**src/rtl/hazard_ctrl.sv**
```systemverilog
// hazard_ctrl
//   Pipeline sequencing controller for the 5-stage MIPS core. It sits beside
//   ID and decides each cycle whether the front end advances, stalls or is
//   flushed. It also issues to the multi-cycle mult/div unit and tracks how
//   long that unit stays busy.
//
// Parameters
//   MULDIV_CYCLES  mult/div latency in cycles (>= 1)
//   CNT_W          busy counter width (2**CNT_W > MULDIV_CYCLES)
//
// Ports
//   clk, rst             clock; synchronous active-high reset
//   IdRs/IdRt            source register fields of the ID instruction
//   IdUseRs/IdUseRt      ID instruction actually reads rs / rt
//   IdMulDiv/IdMfHiLo    ID instruction is mult/div, or accesses HI/LO
//   ExDst/ExMem2R/ExRegW destination, is-load and writes-reg of EX instruction
//   ExBranchTaken/ExJump redirect resolved in EX
//   PcWrite/IfIdWrite    PC and IF/ID load enables
//   IfIdFlush/IdExFlush  clear IF/ID, bubble into ID/EX on next edge
//   MdStart              one-cycle start pulse to mult/div unit
//   MdBusy               mult/div unit occupied
module hazard_ctrl #(
    parameter int unsigned MULDIV_CYCLES = 32,
    parameter int unsigned CNT_W         = 6
) (
    input  logic       clk,
    input  logic       rst,
    input  logic [4:0] IdRs,
    input  logic [4:0] IdRt,
    input  logic       IdUseRs,
    input  logic       IdUseRt,
    input  logic       IdMulDiv,
    input  logic       IdMfHiLo,
    input  logic [4:0] ExDst,
    input  logic       ExMem2R,
    input  logic       ExRegW,
    input  logic       ExBranchTaken,
    input  logic       ExJump,
    output logic       PcWrite,
    output logic       IfIdWrite,
    output logic       IfIdFlush,
    output logic       IdExFlush,
    output logic       MdStart,
    output logic       MdBusy
);

    typedef enum logic {RUN, MDBUSY} state_t;

    state_t           state;
    logic [CNT_W-1:0] cnt;

    logic redirect;
    logic load_use;
    logic hilo_stall;
    logic issue;

    always_comb begin
        redirect   = ExBranchTaken | ExJump;
        // $0 is hard-wired, so a load targeting it can never create a hazard.
        load_use   = ExMem2R & ExRegW & (ExDst != 5'd0) &
                     ((IdUseRs & (IdRs == ExDst)) | (IdUseRt & (IdRt == ExDst)));
        hilo_stall = (state == MDBUSY) & (IdMulDiv | IdMfHiLo);
        issue      = (state == RUN) & IdMulDiv & ~redirect & ~load_use;
    end

    always_comb begin
        PcWrite   = 1'b1;
        IfIdWrite = 1'b1;
        IfIdFlush = 1'b0;
        IdExFlush = 1'b0;
        MdStart   = 1'b0;
        MdBusy    = (state == MDBUSY);
        if (rst) begin
            PcWrite   = 1'b0;
            IfIdWrite = 1'b0;
            IfIdFlush = 1'b1;
            IdExFlush = 1'b1;
            MdBusy    = 1'b0;
        end else if (redirect) begin
            // Wrong-path ID instruction is killed; overrides every stall.
            IfIdFlush = 1'b1;
            IdExFlush = 1'b1;
        end else if (load_use | hilo_stall) begin
            PcWrite   = 1'b0;
            IfIdWrite = 1'b0;
            IdExFlush = 1'b1;
        end else begin
            MdStart   = issue;
        end
    end

    // A redirect does not touch the counter: the mult/div in flight is older
    // than the branch and must complete.
    always_ff @(posedge clk) begin
        if (rst) begin
            state <= RUN;
            cnt   <= '0;
        end else begin
            case (state)
                RUN: begin
                    if (issue) begin
                        state <= MDBUSY;
                        cnt   <= CNT_W'(MULDIV_CYCLES - 1);
                    end
                end
                MDBUSY: begin
                    if (cnt != '0) begin
                        cnt <= cnt - CNT_W'(1);
                    end else begin
                        state <= RUN;
                    end
                end
                default: begin
                    state <= RUN;
                    cnt   <= '0;
                end
            endcase
        end
    end

endmodule

```
**config.mk**
```make
export PLATFORM = ihp-sg13g2
export DESIGN_NAME = hazard_ctrl
export DESIGN_NICKNAME = d
export VERILOG_FILES = /design/src/rtl/hazard_ctrl.sv
export SDC_FILE = /design/constraint.sdc
export NUM_CORES = 1
export LEC_CHECK = 0
export BUFFER_PORTS_ARGS = -buffer_cell sg13g2_buf_2
export CORE_AREA = 20 20 83 86
export DETAILED_ROUTE_END_ITERATION = 16
export DIE_AREA = 0 0 103 106
export PLACE_DENSITY = 0.5
export SLEW_MARGIN = 20
export SYNTH_ARGS = -nofsm -noshare
export SYNTH_HDL_FRONTEND = slang
export SYNTH_SLANG_ARGS = --single-unit
```
**constraint.sdc**
```tcl
create_clock -name clk -period 1.8 [get_ports clk]
set_input_delay 0.36 -clock clk [delete_from_list [all_inputs] [get_ports clk]]
set_output_delay 0.36 -clock clk [all_outputs]
set_load 0.02 [all_outputs]
```
==> impl_metrics.env, run 1 <==
export IMPL_wl_per_cell_um=22.95
export IMPL_grt_remaining_overflow=0
export IMPL_post_cts_setup_buffers=0
export IMPL_die_y_um=106
export IMPL_cp_max_fo=3
export IMPL_vias=565
export IMPL_final_area_mm2=0.001341
export IMPL_synth_ff_latch_count=7
export IMPL_clkLatencyLatePin_ps=150
export IMPL_drv_fanout=0
export IMPL_grt_pass1_wl_um=3643
export IMPL_crit_arrival_ps=1190
export IMPL_cp_start_kind="primary input"
export IMPL_cts_sinks=7
export IMPL_coreArea_mm2=0.003774
export IMPL_reg2reg_from="cnt[0]$_SDFFE_PP0P_"
export IMPL_grt_start_max_net_pins=8
export IMPL_fin_ws_ps=248.3
export IMPL_synth_largest_area_cell="dfrbpq_1"
export IMPL_fin_crit_ps=1552
export IMPL_ys_warnings_count=1
export IMPL_syn_to_final_growth_pct=36.10
export IMPL_syn_area_per_cell_um2=14.93
export IMPL_io_pins=31
export IMPL_synth_ff_type="dfrbpq_1"
export IMPL_period_share=0.8621
export IMPL_synth_top_cells_by_area="dfrbpq_1 (35%), xor2_1 (13%), a221oi_1 (7.4%), xnor2_1 (5.9%), nor2_1 (5.2%)"
export IMPL_clockBufferDepth=2
export IMPL_final_setup_tns_ps=0
export IMPL_postCtsHoldBufs=0
export IMPL_grt_pass1_vias=592
export IMPL_yosysUniqueCellTypes=23
export IMPL_port_buffers=30
export IMPL_cp_slowest_cell="nor4_2"
export IMPL_worstPathRequired_ps=1440
export IMPL_clock_skew_ps=2.988
export IMPL_synthMostInstantiatedCell="xor2_1"
export IMPL_crit_top_cell="buf_2"
export IMPL_cts_tree="built"
export IMPL_dieWidth_um=103
export IMPL_timing_slew_headroom=0.8962
export IMPL_finalWirelength_um=2456
export IMPL_yosysSeqAreaShare=0.3481
export IMPL_hold_viol=0
export IMPL_antenna_found_initial=0
export IMPL_crit_chain="buf_2 > xor2_1 > nor4_2 > a22oi_1 > o21ai_1 > or2_1 > buf_2"
export IMPL_cts_resized=0
export IMPL_critPathMaxStageDelay_ps=160
export IMPL_cts_root_buf="buf_2"
export IMPL_drv_cap=0
export IMPL_cp_end_kind="output port"
export IMPL_crit_start="ExDst[2]"
export IMPL_worst_slew_pin_slew_ps=260.4
export IMPL_clk_pin_slew_ps=40
export IMPL_maxSlewViolCount=0
export IMPL_via_per_inst=5.280
export IMPL_seq_area_um2=342.9
export IMPL_die_area_mm2=0.01092
export IMPL_cts_buffers=3
export IMPL_fmax_mhz=644.4
export IMPL_cts_max_level=1
export IMPL_hpwl_um=2068
export IMPL_status="finished, final reports clean"
export IMPL_leakage_nw=155.2
export IMPL_core_rowCount=16
export IMPL_gp_congestion=0.5759
export IMPL_diodes=0
export IMPL_crit_type="primary input to output port"
export IMPL_drt_first_pass_iters=4
export IMPL_syn_inst=66
export IMPL_floorplan_initialDensity=0.2611
export IMPL_antenna_left=0
export IMPL_drc=0
export IMPL_p_per_area_mw_per_mm2=289.5
export IMPL_nets=133
export IMPL_synthesis_area_um2=985.2
export IMPL_finalSetupViolCount=0
export IMPL_hold_ws_ps=297.8
export IMPL_critPathTopFamily="simple AND/OR/NAND/NOR gates"
export IMPL_min_path_type="flip-flop to flip-flop"
export IMPL_grt_usage=0.03198
export IMPL_place_ws_ps=261.9
export IMPL_ys_top_cells_by_count="xor2_1 (9), dfrbpq_1 (7), nor2_1 (7), a221oi_1 (5), o21ai_1 (5)"
export IMPL_num_tap_cells=0
export IMPL_drive_above_1_share=0.3271
export IMPL_fill_cells=264
export IMPL_placed_cell_area_mm2=0.001308
export IMPL_crit_buf_inv=2
export IMPL_ir_worst_vdd_mv=0.8468
export IMPL_synth_top_area_frac=0.3481
export IMPL_rsz0062_at_grt="false"
export IMPL_multi_input_area_um2=604.2
export IMPL_hold_start="cnt[5]$_SDFFE_PP0P_"
export IMPL_first_iter_violations=27
[flip-flops by register name, indices dropped and copies added, names as in the netlist]
name,flops
cnt,6
state,1
[final cells by class]
type / count / share of cell area
Timing Repair Buffer: 33 / 0.2192
Clock buffer: 3 / 0.02030
Clock inverter: 1 / 0.004060
Tie cell: 7 / 0.03789
Inverter: 3 / 0.01218
Sequential cell: 7 / 0.2558
Multi-Input combinational cell: 53 / 0.4506
[logic make-up after synthesis]
group           share of synthesized area
buf+inv                           0.03131
simple gates                       0.2542
flops                              0.3481
compound gates                     0.1676
xor+xnor                           0.1915
other cells                      0.007367
[power breakdown]
part           total, mW  switching, mW  internal, mW
Sequential         0.229        0.00627         0.223
Clock             0.0714         0.0367        0.0346
Combinational     0.0874         0.0432        0.0442
[final timing paths]
| check | slack (ps) | to | cells after the start |
|---|---|---|---|
| max | 250 | IdExFlush | 7 |
| min | 300 | cnt[5]$_SDFFE_PP0P_ | 1 |
| max reg2reg | 570 | cnt[3]$_SDFFE_PP0P_ | 5 |
| min reg2reg | 300 | cnt[5]$_SDFFE_PP0P_ | 1 |
[routing by layer]
layer   up-vias  wire (um)  GRT usage
Metal5        -          0          0
Metal4        0         29          0
Metal3       10       1304    0.05958
Metal2      244       1122    0.06943
Metal1      311          -          -
[worst reg2reg max path, stage by stage (launching register included)]
cell and delay [ps]:
dfrbpq_1 220, nor3_1 220, nor2b_1 240, a21oi_1 220, nor2_1 90, a221oi_1 90
[layout by cell type, fill, tap and decap left out]
cell / n
buf_2: 33
xor2_1: 9
nor2_1: 7
dfrbpq_1: 7
tiehi: 7
o21ai_1: 5
a221oi_1: 5
inv_1: 4
xnor2_1: 4
a21oi_1: 4
nor2b_1: 3
buf_1: 3
nand2_1: 2
nor4_2: 2
and2_1: 2
nand2b_1: 2
a22oi_1: 1
nor4_1: 1
nand3_1: 1
or2_1: 1
and3_1: 1
nor3_1: 1
nand3b_1: 1
and4_1: 1
[metrics by stage]
stage          cells  power, mW    util
2_1_floorplan     72     0.2833       -
3_3_place_gp     103     0.3172  0.3466
3_5_place_dp     103     0.3187  0.3466
4_1_cts          107     0.3927  0.3553
5_1_grt          107     0.4071  0.3553
6_report         107     0.3882  0.3553
No activity file was read; power rests on OpenSTA's default activity.
==> run 2, diff against run 1 <==
CELL_PAD_IN_SITES_DETAIL_PLACEMENT = 0   (was not set)
CELL_PAD_IN_SITES_GLOBAL_PLACEMENT = 1   (was not set)
PLACE_DENSITY = 0.63   (was 0.5)
==> run 2 against run 1 <==
Combinational power is essentially flat. Highest routed layer unchanged. Global-route usage grew 0.20 points. Clock skew shrank 1.1 ps. Flip-flop and latch count is the same. Cell area is the same. Clock-buffer cell count is the same. First-iteration DRC count shrank 41%. Critical endpoint unchanged. Setup slack gained 0.95 ps.
==> impl_metrics.env, run 2 (synthesized netlist as in run 1, its figures left out) <==
export IMPL_status="finished, final reports clean"
export IMPL_grt_start_max_net_pins=8
export IMPL_timing_slew_headroom=0.9064
export IMPL_p_per_area_mw_per_mm2=290.6
export IMPL_cp_end_kind="output port"
export IMPL_min_path_type="flip-flop to flip-flop"
export IMPL_rsz0062_at_grt="false"
export IMPL_wl_metal4_um=10
export IMPL_placed_cell_area_mm2=0.001308
export IMPL_fin_ws_ps=249.2
export IMPL_crit_arrival_ps=1190
export IMPL_fill_cells=257
export IMPL_fmax_mhz=644.8
export IMPL_largest_reg_flops=6
export IMPL_reg_largest_list="cnt (6), state (1)"
export IMPL_drive_above_1_share=0.3271
export IMPL_worstPathRequired_ps=1440
export IMPL_clkLatencyLatePin_ps=150
export IMPL_place_inst=103
export IMPL_drt_first_pass_iters=4
export IMPL_reg2reg_from="cnt[0]$_SDFFE_PP0P_"
export IMPL_finalSetupViolCount=0
export IMPL_grt_remaining_overflow=0
export IMPL_worst_r2r_endpoint="cnt[0]$_SDFFE_PP0P_"
export IMPL_crit_chain="buf_2 > xor2_1 > nor4_2 > a22oi_1 > o21ai_1 > or2_1 > buf_2"
export IMPL_drv_cap=0
export IMPL_hold_viol=0
export IMPL_clockBufferDepth=2
export IMPL_worstSetupEndpoint="IdExFlush"
export IMPL_final_cells=107
export IMPL_ff2ff_path_depth=5
export IMPL_clock_skew_ps=1.905
export IMPL_regMostFlops="cnt"
export IMPL_ir_worst_vdd_mv=2.321
export IMPL_cts_root_buf="buf_2"
export IMPL_port_buffers=30
export IMPL_maxSlewViolCount=0
export IMPL_metal2Wirelength_um=1091
export IMPL_post_cts_setup_buffers=0
export IMPL_final_area_mm2=0.001341
export IMPL_first_iter_violations=16
export IMPL_period_share=0.8615
export IMPL_num_tap_cells=0
export IMPL_worst_slew_pin_slew_ps=234.7
export IMPL_die_area_mm2=0.01092
export IMPL_diodes=0
export IMPL_power_mw=0.3897
export IMPL_nets=133
export IMPL_drv_fanout=0
export IMPL_hold_ws_ps=306.4
export IMPL_die_y_um=106
export IMPL_cts_max_level=1
export IMPL_gp_congestion=0.6227
export IMPL_cts_resized=0
export IMPL_floorplan_initialDensity=0.2611
export IMPL_core_rowCount=16
export IMPL_cp_slowest_cell="nor4_2"
export IMPL_grt_usage=0.03400
export IMPL_final_setup_tns_ps=0
export IMPL_finalWirelength_um=2456
export IMPL_hpwl_um=2110
export IMPL_syn_to_final_growth_pct=36.10
export IMPL_grt_pass1_wl_um=3916
export IMPL_final_common_cell="buf_2"
export IMPL_clk_pin_slew_ps=50
export IMPL_antenna_left=0
export IMPL_r2r_slack_ps=600
export IMPL_leakage_nw=156.0
export IMPL_wl_metal3_um=1355
export IMPL_cts_sinks=7
export IMPL_critPathMaxStageDelay_ps=160
export IMPL_crit_start="ExDst[0]"
export IMPL_dieWidth_um=103
export IMPL_fin_crit_ps=1551
export IMPL_place_ws_ps=250.2
export IMPL_antenna_found_initial=0
export IMPL_utilization=0.3553
export IMPL_final_cell_mix="buf_2 (33), xor2_1 (9), nor2_1 (7), dfrbpq_1 (7), tiehi (7)"
export IMPL_grt_pass1_vias=646
export IMPL_postCtsHoldBufs=0
export IMPL_crit_top_cell="buf_2"
export IMPL_drc=0
export IMPL_via_per_inst=5.159
export IMPL_wl_per_cell_um=22.95
export IMPL_cts_tree="built"
export IMPL_cp_max_fo=3
export IMPL_coreArea_mm2=0.003774
export IMPL_vias=552
export IMPL_io_pins=31
export IMPL_crit_type="primary input to output port"
export IMPL_cts_buffers=3
export IMPL_cp_start_kind="primary input"
run 2: cell counts in the layout (fill, tap and decap cells not counted):
No cell type changed its count.
run 2: worst min path at each step:
stage | from | to | depth (start not counted)
CTS | cnt[5]$_SDFFE_PP0P_ | cnt[5]$_SDFFE_PP0P_ | 1
detailed placement | cnt[5]$_SDFFE_PP0P_ | cnt[5]$_SDFFE_PP0P_ | 1
global route | cnt[5]$_SDFFE_PP0P_ | cnt[5]$_SDFFE_PP0P_ | 1
global placement | cnt[5]$_SDFFE_PP0P_ | cnt[5]$_SDFFE_PP0P_ | 1
finish | cnt[5]$_SDFFE_PP0P_ | cnt[5]$_SDFFE_PP0P_ | 1
floorplan | cnt[5]$_SDFFE_PP0P_ | cnt[5]$_SDFFE_PP0P_ | 1
run 2: layout make-up:
cell class	instances	area, um^2	area share
inverter	3	16.33	0.01218
timing repair buffer	33	293.9	0.2192
clock buffer	3	27.22	0.02030
multi-input combinational	53	604.2	0.4506
clock inverter	1	5.443	0.004060
tie	7	50.80	0.03789
sequential	7	342.9	0.2558
run 2: routing by layer:
layer,share of wire,GRT usage
Metal2,0.44,0.07218
Metal3,0.55,0.06452
Metal4,0.0041,0
Metal5,0,0
run 2: where the power goes:
group	internal [mW]	total, mW	switching, mW
registers	0.223	0.229	0.00627
clock network	0.0346	0.0734	0.0386
logic	0.0442	0.0871	0.0429
total	0.302	0.390	0.0878
run 2: critical path, delay by kind of cell:
family          cells  cell delay [ps]
compound gates      2              280
xor+xnor            1              110
buf+inv             2              170
simple gates        2              270
==> run 3, diff against run 2 <==
BUFFER_PORTS_ARGS = not set   (was -buffer_cell sg13g2_buf_2)
DONT_BUFFER_PORTS = 1   (was not set)
PLACE_DENSITY = 0.5   (was 0.63)
==> run 3 against run 2 <==
Die area did not move. Flip-flop and latch count did not move. Critical path depth fell by 2. Largest power group unchanged.
==> impl_metrics.env, run 3 (synthesized netlist as in run 1, its figures left out) <==
export IMPL_whs_endpoint="state$_SDFF_PP0_"
export IMPL_drv_cap=0
export IMPL_cts_buffers=3
export IMPL_final_common_cell="xor2_1"
export IMPL_clock_skew_ps=8.325
export IMPL_utilization=0.2793
export IMPL_cts_root_buf="buf_2"
export IMPL_floorplan_initialDensity=0.2611
export IMPL_clkLatencyLatePin_ps=160
export IMPL_p_per_area_mw_per_mm2=343.3
export IMPL_clk_pin_slew_ps=50
export IMPL_worstPathRequired_ps=1440
export IMPL_via_per_inst=5.960
export IMPL_die_y_um=106
export IMPL_diodes=0
export IMPL_first_iter_violations=17
export IMPL_metal2Wirelength_um=1043
export IMPL_largest_reg_flops=6
export IMPL_cp_slowest_cell="a21oi_1"
export IMPL_post_cts_setup_buffers=0
export IMPL_io_pins=31
export IMPL_finalSetupViolCount=0
export IMPL_fmax_mhz=671.9
export IMPL_crit_chain="xor2_1 > nor4_2 > a22oi_1 > o21ai_1 > a21oi_1"
export IMPL_antenna_left=0
export IMPL_critPathTopFamily="compound AO/OA/AOI/OAI gates"
export IMPL_postCtsHoldBufs=0
export IMPL_drt_first_pass_iters=3
export IMPL_regMostFlops="cnt"
export IMPL_cp_end_kind="output port"
export IMPL_wl_metal4_um=4
export IMPL_cts_tree="built"
export IMPL_period_share=0.8269
export IMPL_grt_usage=0.02909
export IMPL_coreArea_mm2=0.003774
export IMPL_ff2ff_path_depth=5
export IMPL_crit_arrival_ps=1130
export IMPL_cp_max_fo=3
export IMPL_timing_slew_headroom=0.8490
export IMPL_hold_start="rst"
export IMPL_cts_sinks=7
export IMPL_finalWirelength_um=2136
export IMPL_grt_remaining_overflow=0
export IMPL_reg2reg_from="cnt[0]$_SDFFE_PP0P_"
export IMPL_cts_max_level=1
export IMPL_reg_largest_list="cnt (6), state (1)"
export IMPL_rsz0062_at_grt="false"
export IMPL_wl_metal3_um=1088
export IMPL_fin_crit_ps=1488
export IMPL_leakage_nw=170.9
export IMPL_port_buffers=0
export IMPL_drive_above_1_share=0.06667
export IMPL_drv_fanout=0
export IMPL_clockBufferDepth=2
export IMPL_dieWidth_um=103
export IMPL_critPathMaxStageDelay_ps=260
export IMPL_min_path_type="primary input to flip-flop"
export IMPL_die_area_mm2=0.01092
export IMPL_wl_per_cell_um=28.48
export IMPL_whs_path_depth=1
export IMPL_crit_buf_inv=0
export IMPL_ir_worst_vdd_mv=1.249
export IMPL_gp_congestion=0.5939
export IMPL_syn_to_final_growth_pct=6.999
export IMPL_r2r_slack_ps=560
export IMPL_final_setup_tns_ps=0
export IMPL_core_rowCount=16
export IMPL_num_tap_cells=0
export IMPL_maxSlewViolCount=0
export IMPL_cts_resized=0
export IMPL_vias=447
export IMPL_hold_viol=0
export IMPL_crit_type="primary input to output port"
export IMPL_nets=101
export IMPL_worst_slew_pin_slew_ps=378.7
export IMPL_cp_start_kind="primary input"
export IMPL_grt_pass1_wl_um=3182
export IMPL_grt_start_max_net_pins=10
export IMPL_status="finished, final reports clean"
export IMPL_final_cell_mix="xor2_1 (9), nor2_1 (7), dfrbpq_1 (7), tiehi (7)"
export IMPL_drc=0
export IMPL_antenna_found_initial=0
export IMPL_grt_pass1_vias=491
export IMPL_worst_r2r_endpoint="cnt[1]$_SDFFE_PP0P_"
## run 3: changes by cell type in the layout (fill, tap and decap cells not counted)
cell   change
buf_2     -30
buf_1      -2
## run 3: per-stage QoR
step / worst slack [ps] / area, um^2 / cells / power [mW] / hold slack, ps
after global routing: 206.5 / 1054 / 75 / 0.3787 / 235.7
final: 311.6 / 1054 / 75 / 0.3619 / 248.6
after detailed placement: 299.4 / 1022 / 71 / 0.2917 / 292.8
after CTS: 294.9 / 1054 / 75 / 0.3660 / 243.1
after floorplan: 316.9 / 1029 / 72 / 0.2833 / 271.1
after global placement: 311.6 / 1022 / 71 / 0.2915 / 293.0
## run 3: where the power goes
part	switching (mW)	internal (mW)	total, mW
Clock	0.0381	0.0346	0.0729
Sequential	0.00625	0.223	0.229
Combinational	0.0318	0.0281	0.0598
Total	0.0762	0.286	0.362
## run 3: worst max path at each step
stage,from,end,cells past startpoint
final,ExDst[4],IfIdWrite,5
after global routing,ExDst[4],IfIdWrite,5
after CTS,ExDst[4],IfIdWrite,5
after detailed placement,ExDst[4],IfIdWrite,5
after global placement,ExDst[0],IfIdWrite,5
after floorplan,ExDst[0],PcWrite,6
## run 3: final cells by class
class	instances	area, um^2
fillers	266	2720
multi-input cells	53	604.2
flip-flops and latches	7	342.9
tie cells	7	50.80
clock buffers	3	27.22
inverters	3	16.33
repair buffers	1	7.258
clock inverters	1	5.443
## run 3: worst reg2reg max path, delay by kind of cell (launching register included)
kind / cells / stage delay, ps
compound gates: 2 / 310
simple gates: 3 / 570
flops: 1 / 220
## run 3: routing by layer
metal	up-vias	part of all wire	track usage
Metal5	-	0	0
Metal2	198	0.49	0.06667
Metal4	0	0.0019	0
Metal1	247	-	-
Metal3	2	0.51	0.05168
